File: src/rtl/spi_master_arb.sv
// Two-requester, 16-bit, mode-0, MSB-first SPI master with round-robin arbitration.
// Define SPI_ARB_FIXED_PRIO_EN to make requester 0 win every tie instead.
module spi_master_arb #(
  parameter int CLK_DIV = 4,
  parameter int WORD_W  = 16
) (
  input  logic              sclk,
  input  logic              rst_n,
  input  logic [1:0]        req,
  input  logic [WORD_W-1:0] wdata0,
  input  logic [WORD_W-1:0] wdata1,
  output logic [1:0]        gnt,
  output logic [1:0]        done,
  output logic [WORD_W-1:0] rdata,
  output logic              busy,
  output logic              spi_clk,
  output logic              spi_cs_n,
  output logic              spi_mosi,
  input  logic              spi_miso
);

  localparam int               CNT_W    = $clog2(CLK_DIV + 1);
  localparam logic [CNT_W-1:0] DIV_FULL = CNT_W'(CLK_DIV);
  localparam logic [CNT_W-1:0] DIV_LAST = CNT_W'(CLK_DIV - 1);
  localparam logic [CNT_W-1:0] DIV_ONE  = CNT_W'(1);
  localparam logic [4:0]       LAST_BIT = 5'(WORD_W - 1);

  typedef enum logic [2:0] {S_IDLE, S_SETUP, S_SHIFT, S_HOLD, S_GAP} state_t;

  state_t            state, state_d;
  logic [CNT_W-1:0]  div_cnt, div_cnt_d;
  logic [4:0]        bit_cnt, bit_cnt_d;
  logic [WORD_W-1:0] tx_sr, tx_sr_d;
  logic [WORD_W-1:0] rx_sr, rx_sr_d;
  logic [WORD_W-1:0] rdata_d;
  logic              cur, cur_d;
  logic              last, last_d;
  logic [1:0]        gnt_d, done_d;
  logic              busy_d, spi_clk_d, spi_cs_n_d, spi_mosi_d;
  logic              win, tick, start;

`ifdef SPI_ARB_FIXED_PRIO_EN
  assign win = ~req[0];
`else
  assign win = (req == 2'b11) ? ~last : req[1];
`endif

  always_comb begin
    // NOTE: every target gets its default first, so no path through the case leaves
    // a variable unassigned and no latch can be inferred.
    state_d    = state;
    div_cnt_d  = div_cnt;
    bit_cnt_d  = bit_cnt;
    tx_sr_d    = tx_sr;
    rx_sr_d    = rx_sr;
    rdata_d    = rdata;
    cur_d      = cur;
    last_d     = last;
    gnt_d      = 2'b00;
    done_d     = 2'b00;
    busy_d     = busy;
    spi_clk_d  = spi_clk;
    spi_cs_n_d = spi_cs_n;
    spi_mosi_d = spi_mosi;
    tick       = (div_cnt == '0);
    start      = 1'b0;

    case (state)
      S_IDLE: start = |req;

      S_SETUP: begin
        spi_cs_n_d = 1'b0;
        spi_mosi_d = tx_sr[WORD_W-1];
        if (tick) begin
          // The SETUP->SHIFT transition is the first rising SPI edge, so it samples MISO.
          spi_clk_d = 1'b1;
          rx_sr_d   = {rx_sr[WORD_W-2:0], spi_miso};
          bit_cnt_d = '0;
          div_cnt_d = DIV_LAST;
          state_d   = S_SHIFT;
        end else begin
          div_cnt_d = div_cnt - DIV_ONE;
        end
      end

      S_SHIFT: begin
        if (tick) begin
          spi_clk_d = ~spi_clk;
          div_cnt_d = DIV_LAST;
          if (!spi_clk) begin
            rx_sr_d = {rx_sr[WORD_W-2:0], spi_miso};
          end else begin
            tx_sr_d    = {tx_sr[WORD_W-2:0], 1'b0};
            spi_mosi_d = tx_sr[WORD_W-2];
            bit_cnt_d  = bit_cnt + 5'd1;
            if (bit_cnt == LAST_BIT) begin
              bit_cnt_d = '0;
              state_d   = S_HOLD;
            end
          end
        end else begin
          div_cnt_d = div_cnt - DIV_ONE;
        end
      end

      S_HOLD: begin
        if (tick) begin
          spi_cs_n_d   = 1'b1;
          done_d[cur]  = 1'b1;
          rdata_d      = rx_sr;
          div_cnt_d    = DIV_LAST;
          state_d      = S_GAP;
        end else begin
          div_cnt_d = div_cnt - DIV_ONE;
        end
      end

      S_GAP: begin
        if (tick) begin
          busy_d    = 1'b0;
          div_cnt_d = DIV_FULL;
          state_d   = S_IDLE;
          // Arbitrate on the same edge that returns to IDLE, keeping back-to-back words tight.
          start     = |req;
        end else begin
          div_cnt_d = div_cnt - DIV_ONE;
        end
      end

      default: state_d = S_IDLE;
    endcase

    if (start) begin
      gnt_d[win] = 1'b1;
      tx_sr_d    = win ? wdata1 : wdata0;
      cur_d      = win;
      last_d     = win;
      busy_d     = 1'b1;
      div_cnt_d  = DIV_FULL;
      bit_cnt_d  = '0;
      state_d    = S_SETUP;
    end
  end

  always_ff @(posedge sclk) begin
    // NOTE: non-blocking assignments make every register sample pre-edge values,
    // independent of statement order.
    if (!rst_n) begin
      state    <= S_IDLE;
      div_cnt  <= '0;
      bit_cnt  <= '0;
      tx_sr    <= '0;
      rx_sr    <= '0;
      rdata    <= '0;
      cur      <= 1'b0;
      last     <= 1'b1;
      gnt      <= 2'b00;
      done     <= 2'b00;
      busy     <= 1'b0;
      spi_clk  <= 1'b0;
      spi_cs_n <= 1'b1;
      spi_mosi <= 1'b0;
    end else begin
      state    <= state_d;
      div_cnt  <= div_cnt_d;
      bit_cnt  <= bit_cnt_d;
      tx_sr    <= tx_sr_d;
      rx_sr    <= rx_sr_d;
      rdata    <= rdata_d;
      cur      <= cur_d;
      last     <= last_d;
      gnt      <= gnt_d;
      done     <= done_d;
      busy     <= busy_d;
      spi_clk  <= spi_clk_d;
      spi_cs_n <= spi_cs_n_d;
      spi_mosi <= spi_mosi_d;
    end
  end

endmodule

File: config.mk
export PLATFORM = asap7
export DESIGN_NAME = spi_master_arb
export DESIGN_NICKNAME = d
export VERILOG_FILES = /design/src/rtl/spi_master_arb.sv
export SDC_FILE = /design/constraint.sdc
export NUM_CORES = 1
export LEC_CHECK = 0
export ABC_AREA = 1
export BUFFER_PORTS_ARGS = -buffer_cell BUFx4_ASAP7_75t_R
export CORE_MARGIN = 1.2
export CORE_UTILIZATION = 38
export CORNER = TC
export DETAILED_ROUTE_END_ITERATION = 7
export PLACE_DENSITY_LB_ADDON = 0.08
export SYNTH_ARGS = -nofsm -noshare
export SYNTH_HDL_FRONTEND = slang
export SYNTH_SLANG_ARGS = --single-unit
File: constraint.sdc
# times in ps, capacitances in fF
create_clock -name sclk -period 680 [get_ports sclk]
set_input_delay 0 -clock sclk [delete_from_list [all_inputs] [get_ports sclk]]
set_output_delay 0 -clock sclk [all_outputs]
set_load 1 [all_outputs]
==> impl_metrics.tcl, run 1 <==
set metrics [dict create \
    outcome "completed" \
    async_flop_share_pct 0 \
    route.m3.wl_um 453 \
    synth_area_um2 55.5 \
    crit_family "simple AND/OR/NAND/NOR gates" \
    min_period_ps 375 \
    fmax_mhz 2670 \
    worstSetupPathType "reg2reg" \
    power_density_mw_per_mm2 5080 \
    dr_wl_m4_um 72 \
    start_util_pct 38.9 \
    dp_cells 569 \
    fin_total_pwr_w 0.000342 \
    die_area_um2 210 \
    fin_nets 568 \
    hold_class "in2reg" \
    synth_flop_cell "DFFHQNx1" \
    gp_congestion 0.550 \
    worst_pin_slew_ps 206 \
    path_cells "NAND3x2 -> NOR2x1 -> NAND2x2 -> NAND2x2 -> INVx4 -> AOI21x1 -> NOR2x2" \
    viasPerCell 5.80 \
    synth-seq-area-share_pct 36.3 \
    hpwlAfterDp_um 742 \
    syn_inst 439 \
    setup_viol 0 \
    syn_nets 476 \
    avgSynthCellArea_um2 0.126 \
    maxSlewHeadroom_pct 35.8 \
    synth_top_area_share_pct 36.3 \
    area_delta_synth_final_pct 21.4 \
    wirelength_um 1000 \
    critPathMaxFanout 17 \
    cts_buffer_depth 2 \
    final_area_um2 67.3 \
    drt-pass1-iter-count 4 \
    cap_violations 0 \
    path_buf_inv 1 \
    cts_setup_buffers 0 \
    die_h_um 14.5 \
    ys_ff_latch 69 \
    dr_total_vias 3613 \
    cts_tree "done" \
    p_leak_nw 57.1 \
    critPathCaptureType "register" \
    core_area_um2 142 \
    first_global_vias 3586 \
    crit_slowest_cell "DFFHQNx1" \
    routedWlPerCell_um 1.61 \
    final_common_cell "NAND2x1" \
    mostFrequentLayoutCells "76 x NAND2x1, 70 x INVx1, 69 x DFFHQNx1, 69 x BUFx4, 45 x AOI21x1" \
    rsz0062_at_grt "no" \
    timing.critical_path.mode_cell "NAND2x2" \
    place_area_um2 62.2 \
    cts-resized-gates 0 \
    report.final.slew_viol_count 0 \
    setup_tns_ps 0 \
    ir_worst_vdd_uv 1320 \
    cts_made_buffers 9 \
    fin_crit_sh_pct 55.2 \
    overflow 0 \
    nFillCells 764 \
    yosysWarnings 1 \
    wl_m2_um 443 \
    drive_gt1_share_pct 29.2 \
    grt_max_degree 22 \
    max_stage_delay_ps 85 \
    crit_path_start_kind "register" \
    fin_worst_skew_ps 3.95 \
    cts_num_sinks 69 \
    worstPathRequired_ps 730 \
    grt_pass1_wl_um 1660 \
    ant_nets 0 \
    cp.arrival_ps 426 \
    finalNonFillerCells 623 \
    synth_cell_types 30 \
    rows 44 \
    drc 0 \
    clk_latency_ps 64 \
    die_w_um 14.5 \
    root_buffer "BUFx4" \
    yosys.area.top_type "DFFHQNx1" \
    grt_use_total_pct 6.24 \
    hold_viol_final 0 \
    ioPinCount 61 \
    place.port_buffers 60 \
    drtIter0Drc 50 \
    cts.clk_slew.worst_paths_ps 22 \
    synth_area_leaders "DFFHQNx1 36%, NAND2x1 12%, AOI21x1 9.5%, OAI21x1 5.7%, INVx1 5.5%" \
    diodes 0 \
    htreeDepth 3 \
]
power by group:
| part | internal, W | total (W) | switching, W |
|---|---|---|---|
| Combinational | 0.0000361 | 0.0000962 | 0.0000601 |
| Clock | 0.0000611 | 0.000107 | 0.0000454 |
| Sequential | 0.000133 | 0.000140 | 0.00000667 |
stage by stage:
stage,utilization [%],setup WS [ps],hold slack [ps]
floorplan,-,393,9.52
CTS,47.2,309,0.469
detailed placement,43.7,308,36.0
finish,47.3,305,3.05
global route,47.3,288,2.17
global placement,43.7,313,36.3
Yosys cell counts (3+ instances only):
cell type	n
BUFx3	4
NAND2x1	76
BUFx6f	4
NAND2x2	6
AO22x1	16
NOR2x2	14
AO21x1	23
OA21x2	3
OAI21x1	27
DFFHQNx1	69
INVx1	70
BUFx2	8
NOR2x1	29
AOI21x1	45
OR3x1	3
NAND3x1	17
AND2x2	8
registers in the layout (all words and copies together), names as in the netlist:
signal	count
cur	1
tx_sr	16
state	3
div_cnt	3
busy	1
spi_clk	1
rdata	16
spi_cs_n	1
done	2
last	1
rx_sr	16
bit_cnt	5
spi_mosi	1
gnt	2
layer usage:
layer	vias to the layer above	global-route usage [%]	part of all wire [%]
M1	1565	-	-
M2	1899	13.8	44
M3	113	11.7	45
M4	36	2.67	7.2
M5	0	2.39	3.4
M6	0	0	0
M7	-	0	0
worst paths after layout:
kind | start | endpoint | slack (ps) | cells after the start
hold reg to reg | spi_cs_n$_SDFFE_PN1P_ | spi_cs_n$_SDFFE_PN1P_ | 55 | 1
hold / removal | wdata0[3] | tx_sr[3]$_SDFFE_PN0P_ | 3 | 6
setup / recovery | state[0]$_SDFFE_PN0P_ | tx_sr[14]$_SDFFE_PN0P_ | 305 | 7
setup reg to reg | state[0]$_SDFFE_PN0P_ | tx_sr[14]$_SDFFE_PN0P_ | 305 | 7
timing repair:
action / 4_1_cts / 5_1_grt
endpoints found under the setup margin: 0 / 0
hold buffers: 38 / 1
endpoints found under the hold margin: 18 / 1
cell type report:
| cell class | count | area [um^2] | share of cell area (%) |
|---|---|---|---|
| flip-flops and latches | 69 | 20.1 | 29.9 |
| multi-input cells | 275 | 29.8 | 44.3 |
| clock buffers | 12 | 2.00 | 2.97 |
| inverters | 76 | 3.51 | 5.22 |
| clock inverters | 3 | 0.248 | 0.368 |
| repair buffers | 100 | 9.05 | 13.5 |
| well taps | 88 | 2.57 | 3.81 |
tightest hold or removal path: stages:
cell and delay, ps:
BUFx4 22, NAND2x1 12, OAI21x1 8, BUFx2 19, AOI22x1 10, OAI21x1 10
logic make-up after synthesis:
logic type / after synthesis / share of synthesized area, %
AO/OA/AOI/OAI: 116 / 23.6
AND/OR/NAND/NOR: 157 / 29.6
buffers and inverters: 95 / 9.96
XOR/XNOR: 2 / 0.578
flip-flops: 69 / 36.3
Note: power is estimated with default switching activity, not from simulation.
==> inputs of run 2 (changes only) <==
--- a/config.mk
+++ b/config.mk
@@ -5,7 +5,7 @@
 export SDC_FILE = /design/constraint.sdc
 export NUM_CORES = 1
 export LEC_CHECK = 0
-export ABC_AREA = 1
+export ABC_AREA = 0
 export BUFFER_PORTS_ARGS = -buffer_cell BUFx4_ASAP7_75t_R
 export CORE_MARGIN = 1.2
 export CORE_UTILIZATION = 38
==> constraint.sdc (replaced) <==
# times in ps, capacitances in fF
create_clock -name sclk -period 327 [get_ports sclk]
set_input_delay 0 -clock sclk [delete_from_list [all_inputs] [get_ports sclk]]
set_output_delay 0 -clock sclk [all_outputs]
set_load 1 [all_outputs]
==> run 2 against run 1 <==
Net effect:
- wire length decreased by 8.5%
- via count decreased by 6.7%
- sequential cell count is the same
- clock power up 120%
- first-iteration DRC count up 16%
- largest power group unchanged
==> impl_metrics.tcl, run 2 <==
set metrics [dict create \
    finalNonFillerCells 531 \
    setup_tns_ps 0 \
    start_util_pct 39.3 \
    crit_slowest_cell "DFFHQNx1" \
    drtIter0Drc 58 \
    die_area_um2 190 \
    fmax_mhz 3210 \
    hpwlAfterDp_um 651 \
    ir_worst_vdd_uv 8350 \
    synthXorXnorAreaFrac_pct 1.01 \
    r2r-end "tx_sr[0]$_SDFFE_PN0P_" \
    maxSlewHeadroom_pct 61.2 \
    synth_comb_area_leader "compound AO/OA/AOI/OAI gates" \
    synth.top_cells.by_count "69 x DFFHQNx1, 60 x INVx1, 37 x OA211x2, 33 x NAND2x1, 22 x OA21x2" \
    grt_pass1_wl_um 1510 \
    critPathCaptureType "register" \
    timing.critical_path.mode_cell "BUFx2" \
    drt-pass1-iter-count 3 \
    crit_family "compound AO/OA/AOI/OAI gates" \
    grt_use_total_pct 6.10 \
    dp_cells 507 \
    worstSetupPathType "reg2reg" \
    p_leak_nw 54.0 \
    dr_wl_m4_um 69 \
    area_delta_synth_final_pct 19.8 \
    r2r-start "state[1]$_SDFFE_PP0P_" \
    synth-seq-area-share_pct 40.9 \
    route.m3.wl_um 416 \
    min_period_ps 311 \
    cp.depth 7 \
    fin_worst_skew_ps 4.13 \
    diodes 0 \
    place.port_buffers 60 \
    fin_crit_sh_pct 95.2 \
    htreeDepth 3 \
    synth_cell_types 33 \
    crit_path_start_kind "register" \
    rsz0062_at_grt "no" \
    die_w_um 13.8 \
    yosys.area_share.adder_pct 0 \
    wl_m2_um 396 \
    overflow 0 \
    hold_viol_final 0 \
    cts_made_buffers 9 \
    syn_inst 381 \
    power_density_mw_per_mm2 19100 \
    ys_ff_latch 69 \
    yosysWarnings 1 \
    nFillCells 680 \
    worst_pin_slew_ps 124 \
    synth_flop_cell "DFFHQNx1" \
    rrSetupSlack_ps 16 \
    ioPinCount 61 \
    clk_latency_ps 63 \
    path_buf_inv 3 \
    syn_nets 418 \
    multi_input_area_um2 23.5 \
    crit_path_end "tx_sr[0]$_SDFFE_PN0P_" \
    core_area_um2 125 \
    critPathMaxFanout 29 \
    wirelength_um 918 \
    root_buffer "BUFx4" \
    mostFrequentLayoutCells "69 x DFFHQNx1, 69 x BUFx4, 60 x INVx1, 37 x OA211x2, 33 x NAND2x1" \
    report.final.slew_viol_count 0 \
    synth_top_area_share_pct 40.9 \
    max_stage_delay_ps 85 \
    worstPathRequired_ps 378 \
    rows 41 \
    setup_viol 0 \
    cap_violations 0 \
    routedWlPerCell_um 1.73 \
    cp.arrival_ps 362 \
    async_flop_share_pct 0 \
    cts_buffer_depth 2 \
    cts.clk_slew.worst_paths_ps 22 \
    regArea_um2 20.1 \
    synth_area_um2 49.1 \
    cts_num_sinks 69 \
    fin_total_pwr_w 0.00112 \
    synth_compound_area_share_pct 27.2 \
    drive_gt1_share_pct 41.6 \
    yosysMostFrequentCell "DFFHQNx1" \
    grt_max_degree 44 \
    worstSetupStartpoint "state[1]$_SDFFE_PP0P_" \
    first_global_vias 3273 \
    die_h_um 13.8 \
    viasPerCell 6.35 \
    gp_congestion 0.548 \
    r2r_cells 7 \
    hold_class "in2reg" \
    ant_nets 0 \
    path_cells "OA211x2 -> OAI21x1 -> BUFx6f -> AO221x1 -> BUFx2 -> AND4x1 -> BUFx2" \
    reg_top3 "rdata (16), rx_sr (16), tx_sr (16)" \
    fin_nets 482 \
    synth_area_leaders "DFFHQNx1 41%, OA211x2 8.8%, NAND2x1 5.9%, INVx1 5.3%, OAI22x1 4.7%" \
    outcome "completed" \
    yosys.area.top_type "DFFHQNx1" \
    hold_depth 4 \
    dr_total_vias 3371 \
    drc 0 \
    synth-simple-area-share_pct 19.6 \
    avgSynthCellArea_um2 0.129 \
    cts_tree "done" \
    cts-resized-gates 0 \
]
==> run 2: through the flow <==
step / hold WS (ps) / area (um^2) / utilization [%] / worst slack (ps)
6_report: 6.87 / 58.8 / 47.1 / 15.7
5_1_grt: 3.10 / 58.8 / 47.1 / 5.46
4_1_cts: 4.57 / 58.8 / 47.1 / 16.2
3_5_place_dp: 44.1 / 55.8 / 44.7 / 43.9
3_3_place_gp: 43.7 / 55.8 / 44.7 / 42.3
2_1_floorplan: 19.4 / 49.1 / - / 78.9
==> run 2: what timing repair did <==
action                     CTS  global route
setup buffers                0             0
hold endpoints to repair    10             0
hold buffers                 9             0
setup endpoints to repair    0             0
==> run 2: routing by layer <==
metal | track usage, % | share of wire, % | up-vias
M7 | 0 | 0 | -
M4 | 2.95 | 7.5 | 33
M3 | 11.2 | 45 | 121
M6 | 0 | 0 | 0
M5 | 2.49 | 4.0 | 0
M1 | - | - | 1414
M2 | 13.4 | 43 | 1803
==> run 2: area by class of cell <==
type	count	share of cell area (%)
multi-input cells	225	40.0
clock buffers	15	4.06
flip-flops and latches	69	34.2
repair buffers	78	13.1
inverters	62	4.66
well taps	82	4.06
==> run 2: power breakdown <==
part | internal, W | switching [W] | total, W
Sequential | 0.000377 | 0.0000713 | 0.000448
Combinational | 0.000234 | 0.000208 | 0.000442
Clock | 0.000144 | 0.0000873 | 0.000231
Total | 0.000755 | 0.000367 | 0.00112
==> run 2: worst min path at each step <==
stage / endpoint / startpoint / slack [ps]
3_5_place_dp: rx_sr[0]$_SDFFE_PN0P_ / spi_miso / 44
4_1_cts: tx_sr[7]$_SDFFE_PN0P_ / wdata0[7] / 5
3_3_place_gp: rx_sr[0]$_SDFFE_PN0P_ / spi_miso / 44
5_1_grt: tx_sr[10]$_SDFFE_PN0P_ / wdata0[10] / 3
6_report: tx_sr[5]$_SDFFE_PN0P_ / wdata0[5] / 7
2_1_floorplan: rx_sr[0]$_SDFFE_PN0P_ / spi_miso / 19
==> run 2: worst min-delay path, cell delays in order <==
cell    delay, ps
BUFx4          22
AO21x1         20
OA21x2         22
AO21x2         21
==> run 2: logic make-up (layout without fill, tap and decap cells) <==
| group | after synthesis | count (layout) |
|---|---|---|
| buf+inv | 87 | 155 |
| simple gates | 104 | 104 |
| flops | 69 | 69 |
| compound gates | 118 | 118 |
| xor+xnor | 3 | 3 |
==> inputs of run 3 (changes only) <==
==> constraint.sdc (replaced) <==
# times in ps, capacitances in fF
create_clock -name sclk -period 350 [get_ports sclk]
set_input_delay 0 -clock sclk [delete_from_list [all_inputs] [get_ports sclk]]
set_output_delay 0 -clock sclk [all_outputs]
set_load 1 [all_outputs]
==> run 3 against run 2 <==
Net effect:
- sequential share of layout area rose by 0.72 points
- fmax is 2.9% lower
- clock power down 30%
- setup slack improved by 14 ps
- first-iteration DRC count is 22% lower
- power fell by 12%
- clock skew is essentially flat
- die area stayed put
- sequential cell count stayed put
- worst hold slack worse by 2.3 ps
- register-to-register slack better by 14 ps
- count of clock-buffer cells in the layout shrank 5
==> impl_metrics.tcl, run 3 (synthesized netlist as in run 2, its figures left out) <==
set metrics [dict create \
    cts_tree "done" \
    worstSetupPathType "reg2reg" \
    drt-pass1-iter-count 3 \
    max_stage_delay_ps 88 \
    critPathMaxFanout 27 \
    hold_viol_final 0 \
    drtIter0Drc 45 \
    mostFrequentLayoutCells "69 x DFFHQNx1, 69 x BUFx4, 60 x INVx1, 37 x OA211x2, 33 x NAND2x1" \
    setup_viol 0 \
    path_cells "OA211x2 -> OAI21x1 -> BUFx6f -> AO221x1 -> BUFx2 -> AND4x1 -> BUFx2" \
    hold_class "in2reg" \
    reg_top3 "rdata (16), rx_sr (16), tx_sr (16)" \
    ant_nets 0 \
    cts_buffer_depth 2 \
    die_area_um2 190 \
    root_buffer "BUFx4" \
    place.port_buffers 60 \
    first_global_vias 3180 \
    cts_num_sinks 69 \
    area_delta_synth_final_pct 17.3 \
    grt_use_total_pct 6.15 \
    path_buf_inv 3 \
    crit_family "compound AO/OA/AOI/OAI gates" \
    htreeDepth 3 \
    grt_max_degree 44 \
    p_leak_nw 52.0 \
    report.final.slew_viol_count 0 \
    diodes 0 \
    rows 41 \
    hpwlAfterDp_um 635 \
    cts-resized-gates 0 \
    worstPathRequired_ps 402 \
    setup_tns_ps 0 \
    crit_path_start_kind "register" \
    grt_pass1_wl_um 1510 \
    critPathCaptureType "register" \
    fmax_mhz 3120 \
    cts.clk_slew.worst_paths_ps 25 \
    rsz0062_at_grt "no" \
    drc 0 \
    nFillCells 669 \
    crit_slowest_cell "DFFHQNx1" \
    cts_hold_buffers 9 \
    maxSlewHeadroom_pct 58.5 \
    worst_pin_slew_ps 133 \
    min_period_ps 321 \
    clk_latency_ps 64 \
    holdWs_ps 4.54 \
    outcome "completed" \
    routedWlPerCell_um 1.73 \
    fin_crit_sh_pct 91.6 \
    overflow 0 \
    cts_made_buffers 9 \
    timing.critical_path.mode_cell "BUFx2" \
    drive_gt1_share_pct 41.1 \
    cts_setup_buffers 0 \
    gp_congestion 0.545 \
    viasPerCell 6.36 \
    dr_total_vias 3352 \
    cap_violations 0 \
    core_area_um2 125 \
    start_util_pct 39.3 \
    fin_nets 477 \
    ir_worst_vdd_uv 8080 \
    cp.arrival_ps 373 \
    ioPinCount 61 \
    die_w_um 13.8 \
    wirelength_um 914 \
    fin_worst_skew_ps 4.11 \
    power_density_mw_per_mm2 17100 \
    die_h_um 13.8 \
]
run 3: report_power, final:
part / total (W) / switching, W / internal, W
Combinational: 0.000405 / 0.000192 / 0.000212
Clock: 0.000161 / 0.0000935 / 0.0000676
Sequential: 0.000418 / 0.0000664 / 0.000352
run 3: cell type report:
cell class                      instances  area (um^2)  share of cell area, %
Multi-Input combinational cell        225         23.5                   40.8
Tap cell                               82         2.39                   4.15
Timing Repair Buffer                   73         7.19                   12.5
Sequential cell                        69         20.1                   34.9
Clock inverter                          6        0.554                  0.961
Clock buffer                           10         1.12                   1.95
Inverter                               62         2.74                   4.76
run 3: worst paths after layout:
path / startpoint / end / slack [ps] / cells after the start
worst max-delay path: state[1]$_SDFFE_PP0P_ / tx_sr[0]$_SDFFE_PN0P_ / 29 / 7
worst min-delay path: wdata0[2] / tx_sr[2]$_SDFFE_PN0P_ / 5 / 4
worst max register to register: state[1]$_SDFFE_PP0P_ / tx_sr[0]$_SDFFE_PN0P_ / 29 / 7
worst min register to register: rdata[2]$_SDFFE_PN0P_ / rdata[2]$_SDFFE_PN0P_ / 53 / 1
run 3: worst reg2reg max path: stages, from the launching register on:
cell	delay, ps
DFFHQNx1	88
OA211x2	65
OAI21x1	17
BUFx6f	35
AO221x1	37
BUFx2	18
AND4x1	29
BUFx2	19
run 3: stage by stage:
step	setup slack, ps	util (%)	power [W]	instance area [um^2]	std cells
after floorplan	102	-	0.000804	49.1	381
after global placement	53.6	44.3	0.000830	55.3	502
after detailed placement	48.6	44.3	0.000831	55.3	502
after CTS	29.7	46.1	0.000990	57.6	527
after global routing	20.3	46.1	0.00102	57.6	527
final	29.4	46.1	0.000984	57.6	527
run 3: metal layers:
metal	up-vias	track usage [%]	routed length [um]
M1	1405	-	-
M2	1776	14.0	409
M3	137	10.9	405
M4	34	3.48	71
M5	0	1.96	28
M6	0	0	0
M7	-	0	0
